[src/rtl/crc32_stream_acc.sv]
// CRC-32 (IEEE 802.3, reflected) accumulator for packetised streams.
// Generates the FCS or, in check mode, flags a good residue over data+FCS.
//
//   state  | meaning
//   -------+--------------------------------------------------------
//   IDLE   | between packets; only a sop beat is accepted
//   IN_PKT | packet open; beats accumulate until eop
//
// Pipeline: S1 input register, S2 data-side XOR partial sums (G) with the
// eop byte-count variant already selected, S3 CRC state update (F ^ G).
// The output register loads from the S3 next-state value, so an eop beat
// in cycle N strobes crc_valid in cycle N+3.
module crc32_stream_acc #(
   parameter int DATA_BYTES  = 8,
   parameter int CHECK_MODE  = 0,
   parameter int TARGET_CHIP = 2,
   localparam int EMPTY_W    = (DATA_BYTES > 1) ? $clog2(DATA_BYTES) : 1
) (
   input  logic                      clk,
   input  logic                      arst,
   input  logic                      in_valid,
   input  logic                      in_sop,
   input  logic                      in_eop,
   input  logic [EMPTY_W-1:0]        in_empty,
   input  logic [8*DATA_BYTES-1:0]   in_data,
   output logic                      crc_valid,
   output logic [31:0]               crc_out,
   output logic                      crc_ok,
   output logic                      proto_err
);
   localparam int DW    = 8 * DATA_BYTES;
   localparam int KW    = $clog2(DATA_BYTES + 1);
   // Two partial sums when the beat is wider than a byte; the target
   // selects whether the data tree is split across the S2 register.
   localparam int NPART = (DATA_BYTES > 1 && TARGET_CHIP >= 2) ? 2 : 1;
   localparam logic [31:0] CRC_INIT = 32'hFFFF_FFFF;
   localparam logic [31:0] RESIDUE  = 32'h2144_DF1C;

   typedef enum logic {IDLE, IN_PKT} state_t;

   state_t            state, state_nxt;
   logic              accept, start, perr_nxt;
   logic [KW-1:0]     k_in;

   logic              v1, sop1, eop1;
   logic [KW-1:0]     k1;
   logic [DW-1:0]     d1;
   logic [31:0]       g_sel [NPART];

   logic              v2, sop2, eop2;
   logic [KW-1:0]     k2;
   logic [31:0]       gp2 [NPART];

   logic [31:0]       crc_state, base, g_sum, f_adv, crc_nxt;

   // Advance reflected CRC state s by n bytes of d (byte 0 first).
   function automatic logic [31:0] crc_adv(input logic [31:0] s, input logic [DW-1:0] d,
                                           input int n);
      logic [31:0] c;
      c = s;
      for (int i = 0; i < DATA_BYTES; i++) begin
         if (i < n) begin
            c = c ^ {24'h0, d[8*i +: 8]};
            for (int b = 0; b < 8; b++)
               c = c[0] ? ((c >> 1) ^ 32'hEDB8_8320) : (c >> 1);
         end
      end
      return c;
   endfunction

   // Byte lanes belonging to partial sum p.
   function automatic logic [DW-1:0] part_mask(input int p);
      logic [DW-1:0] m;
      m = '0;
      for (int i = 0; i < DATA_BYTES; i++)
         if ((i * NPART) / DATA_BYTES == p) m[8*i +: 8] = 8'hFF;
      return m;
   endfunction

   // Framing state register.
   always_ff @(posedge clk or posedge arst) begin
      if (arst) state <= IDLE;
      else      state <= state_nxt;
   end

   // Framing decisions: accept, restart on sop, flag violations.
   always_comb begin
      state_nxt = state;
      accept    = 1'b0;
      start     = 1'b0;
      perr_nxt  = 1'b0;
      if (in_valid) begin
         case (state)
            IDLE: begin
               if (in_sop) begin
                  accept = 1'b1;
                  start  = 1'b1;
                  if (!in_eop) state_nxt = IN_PKT;
               end else begin
                  perr_nxt = 1'b1;
               end
            end
            IN_PKT: begin
               accept   = 1'b1;
               start    = in_sop;
               perr_nxt = in_sop;
               if (in_eop) state_nxt = IDLE;
            end
            default: state_nxt = IDLE;
         endcase
      end
   end

   // Bytes this beat contributes: full width unless it is the eop beat.
   always_comb begin
      k_in = KW'(DATA_BYTES);
      if (in_eop) begin
         if (int'(in_empty) >= DATA_BYTES) k_in = '0;
         else                              k_in = KW'(DATA_BYTES - int'(in_empty));
      end
   end

   // S1: register accepted beat and its controls.
   always_ff @(posedge clk or posedge arst) begin
      if (arst) begin
         v1 <= 1'b0; sop1 <= 1'b0; eop1 <= 1'b0; k1 <= '0; d1 <= '0;
      end else begin
         v1 <= accept;
         if (accept) begin
            sop1 <= start;
            eop1 <= in_eop;
            k1   <= k_in;
            d1   <= in_data;
         end
      end
   end

   // Data-side contribution G for the selected byte count, per partial.
   always_comb begin
      for (int p = 0; p < NPART; p++) begin
         g_sel[p] = '0;
         for (int k = 0; k <= DATA_BYTES; k++)
            if (k1 == KW'(k)) g_sel[p] = crc_adv(32'h0, d1 & part_mask(p), k);
      end
   end

   // S2: register partial XOR sums and controls.
   always_ff @(posedge clk or posedge arst) begin
      if (arst) begin
         v2 <= 1'b0; sop2 <= 1'b0; eop2 <= 1'b0; k2 <= '0;
         for (int p = 0; p < NPART; p++) gp2[p] <= '0;
      end else begin
         v2 <= v1;
         if (v1) begin
            sop2 <= sop1;
            eop2 <= eop1;
            k2   <= k1;
            for (int p = 0; p < NPART; p++) gp2[p] <= g_sel[p];
         end
      end
   end

   // Feedback: init mux, k-byte state advance F, fold in G.
   always_comb begin
      base  = sop2 ? CRC_INIT : crc_state;
      g_sum = '0;
      for (int p = 0; p < NPART; p++) g_sum = g_sum ^ gp2[p];
      f_adv = base;
      for (int k = 0; k <= DATA_BYTES; k++)
         if (k2 == KW'(k)) f_adv = crc_adv(base, {DW{1'b0}}, k);
      crc_nxt = f_adv ^ g_sum;
   end

   // S3 state update and output register (xorout, residue compare).
   always_ff @(posedge clk or posedge arst) begin
      if (arst) begin
         crc_state <= '0;
         crc_valid <= 1'b0;
         crc_out   <= '0;
         crc_ok    <= 1'b0;
         proto_err <= 1'b0;
      end else begin
         if (v2) crc_state <= crc_nxt;
         crc_valid <= v2 && eop2;
         if (v2 && eop2) crc_out <= ~crc_nxt;
         crc_ok    <= (CHECK_MODE != 0) && v2 && eop2 && ((~crc_nxt) == RESIDUE);
         proto_err <= perr_nxt;
      end
   end
endmodule
[config.mk]
export PLATFORM = asap7
export DESIGN_NAME = crc32_stream_acc
export DESIGN_NICKNAME = d
export VERILOG_FILES = /design/src/rtl/crc32_stream_acc.sv
export SDC_FILE = /design/constraint.sdc
export NUM_CORES = 1
export LEC_CHECK = 0
export BUFFER_PORTS_ARGS = -buffer_cell BUFx2_ASAP7_75t_R
export CORE_MARGIN = 1
export CORE_UTILIZATION = 55
export CORNER = WC
export CTS_BUF_LIST = BUFx16f_ASAP7_75t_R
export DETAILED_ROUTE_END_ITERATION = 12
export GPL_ROUTABILITY_DRIVEN = 1
export PLACE_DENSITY = 0.74
export SLEW_MARGIN = 20
export SYNTH_ARGS = -nofsm -noshare
export SYNTH_HDL_FRONTEND = slang
export SYNTH_SLANG_ARGS = --single-unit
[constraint.sdc]
# times in ps, capacitances in fF
create_clock -name clk -period 3600 [get_ports clk]
set_input_delay 360 -clock clk [delete_from_list [all_inputs] [get_ports clk]]
set_output_delay 360 -clock clk [all_outputs]
set_load 3 [all_outputs]
# After elaboration in Yosys (flattened, before gate mapping)
# Cells that the tools add are included.
dict set report word_totals {
  elab_cells 397
  input_bits 72
  register_bits 209
  output_inout_bits 35
}
dict set report op_classes {
  addsub 1
  n_reduce_logical 1
  n_mux 193
  bitwise_logic 170
  eq_ne 16
}
# op count
set op_table {}
lappend op_table {{32-bit two-way mux} 181}
lappend op_table {{13-bit NOT with 14-bit output} 158}
lappend op_table {{32-bit by 8-bit XOR with 32-bit output} 6}
lappend op_table {{32-bit XOR} 2}
lappend op_table {{4-bit by 3-bit == test with 1-bit output (second input constant)} 8}
lappend op_table {{32-bit NOT} 1}
lappend op_table {{1-bit NOT with 14-bit output} 2}
lappend op_table {{4-bit by 2-bit == test with 1-bit output (second input constant)} 4}
lappend op_table {{4-bit by 1-bit == test with 1-bit output (second input constant)} 2}
lappend op_table {{4-bit == test (second input constant)} 2}
lappend op_table {{1-bit one-hot mux with 2 select lines} 4}
lappend op_table {{1-bit two-way mux} 7}
lappend op_table {{4-bit two-way mux} 1}
lappend op_table {{4-bit by 3-bit subtractor with 4-bit output (first input constant)} 1}
lappend op_table {{1-bit logical AND} 1}
lappend op_table {{1-bit NOT} 1}

# Logic depth before layout (Yosys ltp)
# Gate-level depths: netlist of run 1.
dict set report depth {
  word_depth 132
  mapped_depth 27
  depth_no_buf 25
}

# Least setup slack after synthesis of run 1
# Ideal clock, no wire load.
dict set report synth_path {
  path_type {reg-to-reg}
  startpoint {reg crc_state[7]}
  endpoint {reg crc_out[26]}
  stages_incl_launch_ff 27
  path_slack_ps 2016.7
  arrival_time_ps 1549.0
  cell_sequence {DFFASRHQNx1 > BUFx2 > XOR2x2 > XNOR2x2 > XOR2x2 > AND2x2 > XNOR2x2 > XNOR2x2 > XOR2x2 > XNOR2x2 > XNOR2x2 > XNOR2x2 > XOR2x2 > XNOR2x2 > XOR2x2 > XOR2x2 > XNOR2x2 > XNOR2x2 > XOR2x2 > XOR2x2 > XNOR2x2 > XOR2x2 > XNOR2x2 > AO21x1 > XNOR2x2 > NAND2x1 > OA21x2}
}
dict set report synth_between {
  elab_chain_cells 89
  elab_cells_between_ends 130
  classes_between {73 x mux; 57 x bitwise}
}
# element line
set synth_lines {}
lappend synth_lines {{start, declared} 54} ;# logic [31:0] crc_state, base, g_sum, f_adv, crc_nxt;
lappend synth_lines {{start signal, assigned} 183} ;# if (v2) crc_state <= crc_nxt;
lappend synth_lines {{32-bit two-way mux *} 165} ;# base = sop2 ? CRC_INIT : crc_state;
lappend synth_lines {{32-bit two-way mux *} 65} ;# c = c[0] ? ((c >> 1) ^ 32'hEDB8_8320) : (c >> 1);
lappend synth_lines {{13-bit NOT with 14-bit output (no line)} n/a}
lappend synth_lines {{32-bit two-way mux * (7 in series)} 65}
lappend synth_lines {{32-bit two-way mux / 13-bit NOT with 14-bit output (equally long branches)} n/a}
lappend synth_lines {{13-bit NOT with 14-bit output (no line) / 32-bit two-way mux (equally long branches)} n/a}
lappend synth_lines {{32-bit two-way mux / 13-bit NOT with 14-bit output (equally long branches)} n/a}
lappend synth_lines {{13-bit NOT with 14-bit output (no line) / 32-bit two-way mux (equally long branches)} n/a}
lappend synth_lines {{(+66 left out)} n/a}
lappend synth_lines {{32-bit two-way mux (2 in series)} 65}
lappend synth_lines {{13-bit NOT with 14-bit output (no line) / 32-bit two-way mux (equally long branches)} n/a}
lappend synth_lines {{32-bit two-way mux} 65}
lappend synth_lines {{13-bit NOT with 14-bit output (no line) / 32-bit two-way mux (equally long branches)} n/a}
lappend synth_lines {{32-bit two-way mux} 65}
lappend synth_lines {{32-bit two-way mux *} 170} ;# if (k2 == KW'(k)) f_adv = crc_adv(base, {DW{1'b0}}, k);
lappend synth_lines {{32-bit XOR *} 171} ;# crc_nxt = f_adv ^ g_sum;
lappend synth_lines {{32-bit NOT *} 185} ;# if (v2 && eop2) crc_out <= ~crc_nxt;
lappend synth_lines {{end signal, assigned} 185}
lappend synth_lines {{end, declared} 27} ;# output logic [31:0] crc_out,
# Mark *: on every way between the ends. The rest lies on a longest branch, timed or not.
# A chain may end at the register's enable or synchronous reset.

# Worst setup path after layout of run 1
dict set report layout_path {
  startpoint {reg sop2}
  endpoint {reg crc_out[26]}
}
dict set report layout_between {
  elab_chain_cells 94
  elab_cells_between_ends 137
  classes_between {73 x mux; 64 x bitwise}
}
# element line
set layout_lines {}
lappend layout_lines {{start, declared} 50} ;# logic v2, sop2, eop2;
lappend layout_lines {{start signal, assigned} 155} ;# sop2 <= sop1;
lappend layout_lines {{32-bit two-way mux *} 165}
lappend layout_lines {{32-bit two-way mux / 13-bit NOT with 14-bit output (equally long branches)} n/a}
lappend layout_lines {{13-bit NOT with 14-bit output (no line) / 32-bit two-way mux (equally long branches)} n/a}
lappend layout_lines {{32-bit two-way mux / 13-bit NOT with 14-bit output (equally long branches)} n/a}
lappend layout_lines {{13-bit NOT with 14-bit output (no line) / 32-bit two-way mux (equally long branches)} n/a}
lappend layout_lines {{32-bit two-way mux} 65}
lappend layout_lines {{32-bit two-way mux / 13-bit NOT with 14-bit output (equally long branches)} n/a}
lappend layout_lines {{13-bit NOT with 14-bit output (no line) / 32-bit two-way mux (equally long branches)} n/a}
lappend layout_lines {{(+77 left out)} n/a}
lappend layout_lines {{32-bit two-way mux (2 in series)} 65}
lappend layout_lines {{13-bit NOT with 14-bit output (no line) / 32-bit two-way mux (equally long branches)} n/a}
lappend layout_lines {{32-bit two-way mux} 65}
lappend layout_lines {{13-bit NOT with 14-bit output (no line) / 32-bit two-way mux (equally long branches)} n/a}
lappend layout_lines {{32-bit two-way mux} 65}
lappend layout_lines {{32-bit two-way mux *} 170}
lappend layout_lines {{32-bit XOR *} 171}
lappend layout_lines {{32-bit NOT *} 185}
# Marked as above.

==> metrics.txt, run 1 <==
hpwl dp=9070 µm; Final Setup Violations=0; WP buf/inv=2; die area=946 µm²; Yosys top cell area share=0.378; Fin. Hold Viols=0; clock latency reported for the late side of the worst-skew pair=97 ps; Root Driver=BUFx16f; Period minus WS final=1760 ps; cells along the critical path=BUFx5 -> INVx1 -> NOR3x1 -> OR3x1 -> AO211x2 -> NAND2x1 -> XNOR2x2 -> XNOR2x2 -> XNOR2x2 -> XOR2x2 -> XNOR2x2 -> XNOR2x2 -> XNOR2x2 -> XNOR2x2 -> XNOR2x2 -> XOR2x2 -> XOR2x2 -> XNOR2x2 -> XOR2x2 -> XNOR2x2 -> AO21x1 -> XNOR2x2 -> NAND2x1 -> OA21x2; Synth Instances=3161; clock slew at reported path FFs=23 ps; Initial DRC Count=811; grt total ovfl=0; CP Max Fanout=92; Via Count=30000; Critical path origin=sop2; Nets=3438; number of global-route vias before repair=25600; post-route ant nets=0; Syn Std Cell Area=455 µm²; Fill cells=4015; critical path type=flop to flop; core area=822 µm²; Fmax=0.568 GHz; max incr delay on CP=111 ps; Final Cell Area=477 µm²; port bufs=105; reg2reg start=sop2; clk_skew=9.93 ps; largest net degree at the start of global routing=93; hold path start=crc_state[31]; final period utilization=0.489; outcome=finished clean; I/O Pins=107; ANT cells=0; Unique masters post-synth=38; CTS tree=done; number of setup buffers added after CTS=0; DRC errors left=0; Warnings, synthesis=1; endpoint kind of the worst setup timing path=flop; RD Place Congestion=0.644; TritonRoute pass-1 iters=6; GRT Total Usage=0.139; share of cells above drive strength 1=0.613; TritonCTS buffer count=14; Avg Inst Size Synth=0.144 µm²; Placed Area=471 µm²; Worst path slowest cell=INVx1; die boundary width=30.8 µm; Area Growth Syn to Fin=4.88%; kind of cell adding the most delay to the critical path=XOR/XNOR gates; Worst Hold Class=flop to flop; Seq/Total Area, Yosys=0.174; Yosys top cell by area=XNOR2x2; effective utilization at floorplan=0.553; clock sinks=209; DR vias/cell=8.25; Min-Delay Path Depth=1; Die Span Y=30.8 µm; Slew Viols, Final=0; Resized Gates After CTS=0; Worst-Margin Slew=246 ps; first-pass GRT wire length=16100 µm; total routed wirelength=11200 µm; critical path data arrival time=1823 ps; Clock H-tree levels=1; clk buf depth=3; FF-to-FF path depth=24; flops & latches, synth=209; setup_tns=0 ps; max_cap viols=0; CP Depth=24; Worst Path Required=3663 ps; drt wl/cell=3.08 µm; Most Frequent Cell on Critical Path=XNOR2x2; Rel. slew slack=0.232; RSZ-0062 raised after global routing=false; # rows=106; # hold bufs at CTS=0; Synth area leaders=XNOR2x2, DFFASRHQNx1, XOR2x2; crit start category=flop
flip-flops by register name, summed over array words and instances (netlist names):
register	cells
v2	1
crc_valid	1
k2	4
eop1	1
proto_err	1
gp2	64
sop2	1
crc_state	32
crc_out	32
state	1
sop1	1
d1	64
k1	4
eop2	1
v1	1
through the flow:
step	hold WS (ps)	util	setup WS, ps	std cells
after CTS	85.2	0.579	1874	3635
after detailed placement	85.4	0.572	1883	3613
final	84.3	0.580	1840	3638
after floorplan	80.5	-	2017	3369
after global placement	84.4	0.571	1906	3608
after global routing	85.9	0.580	1810	3638
path summary, 6_finish.rpt:
path	endpoint	slack, ps
max reg2reg	crc_out[26]	1840
max in group asynchronous	d1[22]	3085
max	crc_out[26]	1840
min in group asynchronous	d1[54]	299
min	crc_state[31]	84
min reg2reg	crc_state[31]	84
cell type report:
| type | instances | area (µm²) | area share |
|---|---|---|---|
| Sequential cell | 209 | 79.2 | 0.166 |
| Clock inverter | 7 | 0.875 | 0.00183 |
| Timing Repair Buffer | 148 | 12.0 | 0.0251 |
| Tap cell | 266 | 7.76 | 0.0163 |
| Clock buffer | 15 | 4.81 | 0.0101 |
| Tie cell | 210 | 9.19 | 0.0193 |
| Inverter | 169 | 7.49 | 0.0157 |
| Multi-Input combinational cell | 2614 | 356 | 0.746 |
Yosys cell counts:
master / instances
AO32x1: 2
XNOR2x2: 1073
TIELOx1: 1
AO222x2: 4
XNOR2x1: 15
AO22x1: 5
AOI221x1: 3
NOR2x1: 41
BUFx2: 159
BUFx3: 5
TIEHIx1: 1
AOI21x1: 30
OA222x2: 1
OR4x1: 1
AND2x4: 1
OAI21x1: 32
AND4x1: 12
AO221x1: 143
XOR2x2: 376
AO21x1: 146
DFFASRHQNx1: 209
AND2x2: 60
XOR2x1: 2
AND3x1: 46
INVx1: 169
NAND2x1: 173
BUFx6f: 1
OR5x1: 2
AOI211x1: 10
OA211x2: 113
AOI22x1: 2
BUFx4f: 2
OR3x1: 53
NOR3x1: 2
AO211x2: 6
OR2x2: 54
NAND3x1: 1
OA21x2: 205
cell usage in the layout (no fill, tap or decap), drive strengths merged, types with 2 or more instances in the layout:
cell / instances
DFFASRHQN: 209
BUF: 163
OR5: 2
XNOR2: 1088
XOR2: 378
AND2: 61
OAI21: 32
AO221: 143
NOR2: 41
AO32: 2
OA211: 113
AOI211: 10
AO22: 5
OA21: 205
AO21: 146
NAND2: 173
AO222: 4
AND4: 12
AO211: 6
OR2: 54
NOR3: 2
AOI221: 3
AND3: 46
TIEHI: 209
OR3: 53
AOI21: 30
INV: 175
AOI22: 2
layer usage:
layer,GRT usage,share of wire,vias to the layer above,wire length (µm)
M7,0,0,-,0
M3,0.307,0.52,2051,5880
M1,-,-,10600,-
M2,0.322,0.36,17200,4010
M5,0.0206,0.023,0,262
M4,0.0201,0.094,168,1050
M6,0,0,0,0
logic make-up (layout without fill, tap and decap cells):
family / Yosys count / after routing / share of synthesized area
other cells: 2 / 210 / 0.000192
buf+inv: 336 / 339 / 0.0435
xor+xnor: 1466 / 1466 / 0.518
simple gates: 446 / 446 / 0.0869
flops: 209 / 209 / 0.174
compound gates: 702 / 702 / 0.178
Power of run 1 is not shown: default switching activity piles up to over one toggle a cycle in this logic, so the estimate is an artifact.
==> inputs of run 2 (changes only) <==
==> constraint.sdc (replaced) <==
# times in ps, capacitances in fF
create_clock -name clk -period 1830 [get_ports clk]
set_input_delay 183 -clock clk [delete_from_list [all_inputs] [get_ports clk]]
set_output_delay 183 -clock clk [all_outputs]
set_load 3 [all_outputs]
==> metrics.txt, run 2 (same netlist as run 1, synthesis figures left out) <==
outcome=finished clean; hpwl dp=8980 µm (-1.0%); Resized Gates After CTS=0 (unchanged); Fill cells=4079 (+1.6%); I/O Pins=107 (unchanged); Die Span Y=30.8 µm (unchanged); TritonCTS buffer count=14 (unchanged); Worst Path Required=1896 ps (-1767 ps); Critical path origin=crc_state[0]; largest net degree at the start of global routing=94 (+1.1%); Nets=3435 (-0.087%); # hold bufs at CTS=0 (unchanged); Worst-Margin Slew=253 ps (+7.13 ps); CP Depth=24 (unchanged); Initial DRC Count=815 (+0.49%); RSZ-0062 raised after global routing=false; Slew Viols, Final=0 (unchanged); grt total ovfl=0 (unchanged); GRT Total Usage=0.137 (-0.00151); Worst Hold Class=flop to flop; ANT cells=0 (unchanged); Largest regs=d1 (64), gp2 (64); effective utilization at floorplan=0.553 (unchanged); CP Max Fanout=10 (-89%); reg2reg start=crc_state[0]; port bufs=105 (unchanged); max incr delay on CP=154 ps (+43 ps); clk buf depth=3 (unchanged); endpoint kind of the worst setup timing path=flop; Final Setup Violations=0 (unchanged); share of cells above drive strength 1=0.612 (-0.000708); DR vias/cell=8.20 (-0.60%); max_cap viols=0 (unchanged); number of setup buffers added after CTS=0 (unchanged); WP buf/inv=0 (-2); die boundary width=30.8 µm (unchanged); Period minus WS final=1718 ps (-42.0 ps); clock slew at reported path FFs=22 ps (about the same); cells along the critical path=XNOR2x2 -> XNOR2x2 -> NOR3x1 -> OR3x1 -> AO211x2 -> NAND2x1 -> XNOR2x2 -> XNOR2x2 -> XNOR2x2 -> XOR2x2 -> XNOR2x2 -> XNOR2x2 -> XNOR2x2 -> XNOR2x2 -> XNOR2x2 -> XOR2x2 -> XOR2x2 -> XNOR2x2 -> XOR2x2 -> XNOR2x2 -> AO21x1 -> XNOR2x2 -> NAND2x1 -> OA21x2; number of global-route vias before repair=25400 (-0.82%); Most Frequent Cell on Critical Path=XNOR2x2; critical path data arrival time=1784 ps (-39 ps); Worst path slowest cell=DFFASRHQNx1; # rows=106 (unchanged); kind of cell adding the most delay to the critical path=XOR/XNOR gates; critical path type=flop to flop; setup_tns=0 ps (unchanged); Clock H-tree levels=1 (unchanged); Fin. Hold Viols=0 (unchanged); die area=946 µm² (unchanged); Root Driver=BUFx16f; most common cell after layout, fill and taps aside=XNOR2x2; FF-to-FF path depth=24 (unchanged); TritonRoute pass-1 iters=5 (-1); total routed wirelength=11100 µm (-1.0%); first-pass GRT wire length=15900 µm (-1.0%); DRC errors left=0 (unchanged); drt wl/cell=3.05 µm (-1.0%); clk_skew=9.57 ps (-0.368 ps); clock latency reported for the late side of the worst-skew pair=99 ps (+2 ps); post-route ant nets=0 (unchanged); final period utilization=0.939 (+0.450); most frequent cells in the layout=XNOR2x2, XOR2x2, DFFASRHQNx1, TIEHIx1, OA21x2; hold path start=crc_state[31]; RD Place Congestion=0.640 (-0.65%); Area Growth Syn to Fin=4.96% (about the same); crit start category=flop; Rel. slew slack=0.209 (-0.0223); Fmax=0.582 GHz (+2.4%); CTS tree=done; core area=822 µm² (unchanged); clock sinks=209 (unchanged); Via Count=29800 (-0.63%); Min-Delay Path Depth=1 (unchanged)
==> run 2: metal layers <==
layer	GRT usage	up-vias	routed length, µm
M7	0	-	0
M6	0	0	0
M5	0.0159	0	208
M4	0.0232	185	1130
M3	0.305	2040	5840
M2	0.317	17000	3910
M1	-	10600	-
==> run 2: cell type report <==
| cell class | count | area, µm² | share of cell area |
|---|---|---|---|
| Inverter | 169 | 7.49 | 0.0157 |
| Sequential cell | 209 | 79.2 | 0.166 |
| Multi-Input combinational cell | 2614 | 356 | 0.745 |
| Clock inverter | 9 | 1.18 | 0.00247 |
| Tie cell | 210 | 9.19 | 0.0192 |
| Tap cell | 266 | 7.76 | 0.0162 |
| Timing Repair Buffer | 145 | 12.0 | 0.0252 |
| Clock buffer | 15 | 4.81 | 0.0101 |
==> run 2: stage by stage <==
stage	worst slack [ps]	util	area, µm²	hold slack, ps	std cells
global route	81.8	0.581	477	86.3	3637
global placement	151	0.571	470	83.3	3608
CTS	125	0.579	476	84.7	3632
finish	112	0.581	477	83.5	3637
floorplan	247	-	464	80.5	3369
detailed placement	131	0.571	470	84.9	3608
==> run 2: path summary, 6_finish.rpt <==
| check | slack [ps] | end |
|---|---|---|
| worst min register to register | 83 | crc_state[31] |
| worst max register to register | 112 | crc_out[26] |
| worst max-delay path | 112 | crc_out[26] |
| worst min-delay path | 83 | crc_state[31] |
| max in group asynchronous | 1445 | k2[2] |
| min in group asynchronous | 121 | d1[49] |
Power of run 2 is left out for the same reason.
==> inputs of run 3 (changes only) <==
--- a/config.mk
+++ b/config.mk
@@ -5,6 +5,7 @@
 export SDC_FILE = /design/constraint.sdc
 export NUM_CORES = 1
 export LEC_CHECK = 0
+export ABC_AREA = 1
 export BUFFER_PORTS_ARGS = -buffer_cell BUFx2_ASAP7_75t_R
 export CORE_MARGIN = 1
 export CORE_UTILIZATION = 55
==> constraint.sdc (replaced) <==
# times in ps, capacitances in fF
create_clock -name clk -period 1830 [get_ports clk]
set_input_delay 457.5 -clock clk [delete_from_list [all_inputs] [get_ports clk]]
set_output_delay 457.5 -clock clk [all_outputs]
set_load 3 [all_outputs]
==> metrics.txt, run 3 <==
Warnings, synthesis=1 (unchanged); GRT Total Usage=0.155 (+0.0173); Largest regs=d1 (64), gp2 (64); largest net degree at the start of global routing=84 (-11%); flops & latches, synth=209 (unchanged); drt wl/cell=3.01 µm (-1.2%); CTS tree=done; Syn Std Cell Area=635 µm² (+40%); CP Max Fanout=11 (+1); die area=0.00129 mm² (+37%); critical path type=flop to flop; Final Setup Violations=0 (unchanged); Initial DRC Count=857 (+5.2%); most common cell after layout, fill and taps aside=XOR2x2; Synth Instances=5150 (+63%); Rel. slew slack=0.254 (+0.0442); Fmax=0.566 GHz (-2.8%); main flop type after synthesis=DFFASRHQNx1; Unique masters post-synth=46 (+21%); Fin. Hold Viols=0 (unchanged); R2R setup slack=62 ps (-50 ps); DR vias/cell=8.46 (+3.2%); DRC errors left=0 (unchanged); Root Driver=BUFx16f; number of global-route vias before repair=41700 (+64%); clock sinks=209 (unchanged); max_cap viols=0 (unchanged); outcome=finished clean; most frequent cell after synthesis=XOR2x2; FF-to-FF path depth=29 (+21%); Worst-Margin Slew=239 ps (-14.1 ps); Finished Core Util=0.578 (-0.00291); Die Span Y=36.0 µm (+17%); die boundary width=36.0 µm (+17%); crit start category=flop; # rows=125 (+18%); most frequent cells in the layout=XOR2x2, AOI21x1, NAND2x1; core area=0.00114 mm² (+39%); Clock H-tree levels=1 (unchanged); Min-Delay Endpoint=gp2[34]; total routed wirelength=17200 µm (+55%); grt total ovfl=0 (unchanged); Synth area leaders=XOR2x2, DFFASRHQNx1, AOI21x1; share of cells above drive strength 1=0.310 (-0.303); Yosys top cell area share=0.219 (-0.159); post-route ant nets=0 (unchanged); r2r endpoint=gp2[56]; Area Growth Syn to Fin=4.10%; clock latency reported for the late side of the worst-skew pair=100 ps (about the same); RD Place Congestion=0.675 (+5.5%); ANT cells=0 (unchanged); FFs w/ async S/R, synth=1.00 (unchanged); Yosys top cell by area=XOR2x2; Synth top cells by count=XOR2x2, AOI21x1, NAND2x1; endpoint kind of the worst setup timing path=flop; Worst path slowest cell=DFFASRHQNx1; clock slew at reported path FFs=23 ps (about the same); reg2reg start=d1[0]; Worst Path Required=1890 ps (-6 ps); clk buf depth=3 (unchanged); critical path data arrival time=1828 ps (+44 ps); TritonRoute pass-1 iters=4 (-1); Via Count=48300 (+62%); setup_tns=0 ps (unchanged); Period minus WS final=1768 ps (+50.1 ps); Nets=5457 (+59%); Seq/Total Area, Yosys=0.125 (-0.0495); TritonCTS buffer count=14 (unchanged); I/O Pins=107 (unchanged); final period utilization=0.966 (+0.0274); Worst Hold Class=flop to flop; Slew Viols, Final=0 (unchanged); first-pass GRT wire length=25000 µm (+57%); hold path start=gp2[34]; # hold bufs at CTS=0 (unchanged); effective utilization at floorplan=0.555 (+0.00180); port bufs=105 (unchanged); Avg Inst Size Synth=0.123 µm² (-14%); max incr delay on CP=136 ps (-18 ps); RSZ-0062 raised after global routing=false; hpwl dp=14500 µm (+61%); Min-Delay Path Depth=1 (unchanged); clk_skew=9.26 ps (-0.301 ps); hold slack=86.8 ps (+3.35 ps); Most Frequent Cell on Critical Path=XOR2x2
-- run 3: changes by cell type after synthesis, sizes merged, moves of 54 or more --
cell,delta
NAND2,+465
OAI21,+533
XNOR2,-933
AOI21,+574
XOR2,+496
INV,+225
AOI22,+54
NOR2,+428
NAND3,+119
OA21,-94
AO221,-113
AO21,+194
-- run 3: worst max-delay path by stage --
| stage | startpoint | to | slack, ps | depth (start not counted) |
|---|---|---|---|---|
| after floorplan | sop2 | crc_state[24] | 338 | 35 |
| after global placement | d1[0] | gp2[56] | 83 | 29 |
| after detailed placement | d1[0] | gp2[56] | 77 | 29 |
| after CTS | d1[0] | gp2[56] | 69 | 29 |
| after global routing | d1[0] | gp2[56] | 9 | 29 |
| final | d1[0] | gp2[56] | 62 | 29 |
-- run 3: logic make-up after synthesis --
family | after synthesis | share of synthesized area
flip-flops | 209 | 0.125
AND/OR/NAND/NOR | 1502 | 0.237
XOR/XNOR | 1029 | 0.260
buffers and inverters | 572 | 0.0518
AO/OA/AOI/OAI | 1836 | 0.327
other | 2 | 0.000138
-- run 3: routing by layer --
| layer | wire length, µm | global-route usage | share of wire | up-vias |
|---|---|---|---|---|
| M5 | 419 | 0.0237 | 0.024 | 8 |
| M2 | 5820 | 0.346 | 0.34 | 27200 |
| M1 | - | - | - | 17500 |
| M7 | 5 | 0 | 0.00029 | - |
| M4 | 1800 | 0.0263 | 0.10 | 287 |
| M6 | 6 | 0 | 0.00035 | 2 |
| M3 | 9130 | 0.347 | 0.53 | 3277 |
-- run 3: layout make-up --
| class | instances | area (µm²) |
|---|---|---|
| multi-input cells | 4367 | 523 |
| fillers | 6077 | 483 |
| flip-flops and latches | 209 | 79.2 |
| inverters | 394 | 18.1 |
| repair buffers | 189 | 16.6 |
| tie cells | 210 | 9.19 |
| well taps | 313 | 9.13 |
| clock buffers | 15 | 4.81 |
| clock inverters | 9 | 1.14 |
-- run 3: metrics by stage --
| stage | setup WS (ps) | cells | cell area, µm² |
|---|---|---|---|
| global route | 9.20 | 5706 | 661 |
| finish | 62.1 | 5706 | 661 |
| global placement | 83.3 | 5664 | 652 |
| CTS | 69.3 | 5690 | 658 |
| floorplan | 338 | 5358 | 644 |
| detailed placement | 76.9 | 5666 | 652 |
-- run 3: critical path, delay by kind of cell, from the launching register on --
family                 cells  cell delay [ps]
flip-flops                 1              136
AND/OR/NAND/NOR           11              673
AO/OA/AOI/OAI              8              269
buffers and inverters      2               64
XOR/XNOR                   8              567
-- run 3: what timing repair did --
| item | in CTS | in global routing |
|---|---|---|
| resized for setup | 0 | 1 |
| setup endpoints to repair | 0 | 3 |
| setup buffers | 0 | 6 |
| endpoints found under the hold margin | 0 | 0 |
Power of run 3 is left out for the same reason.
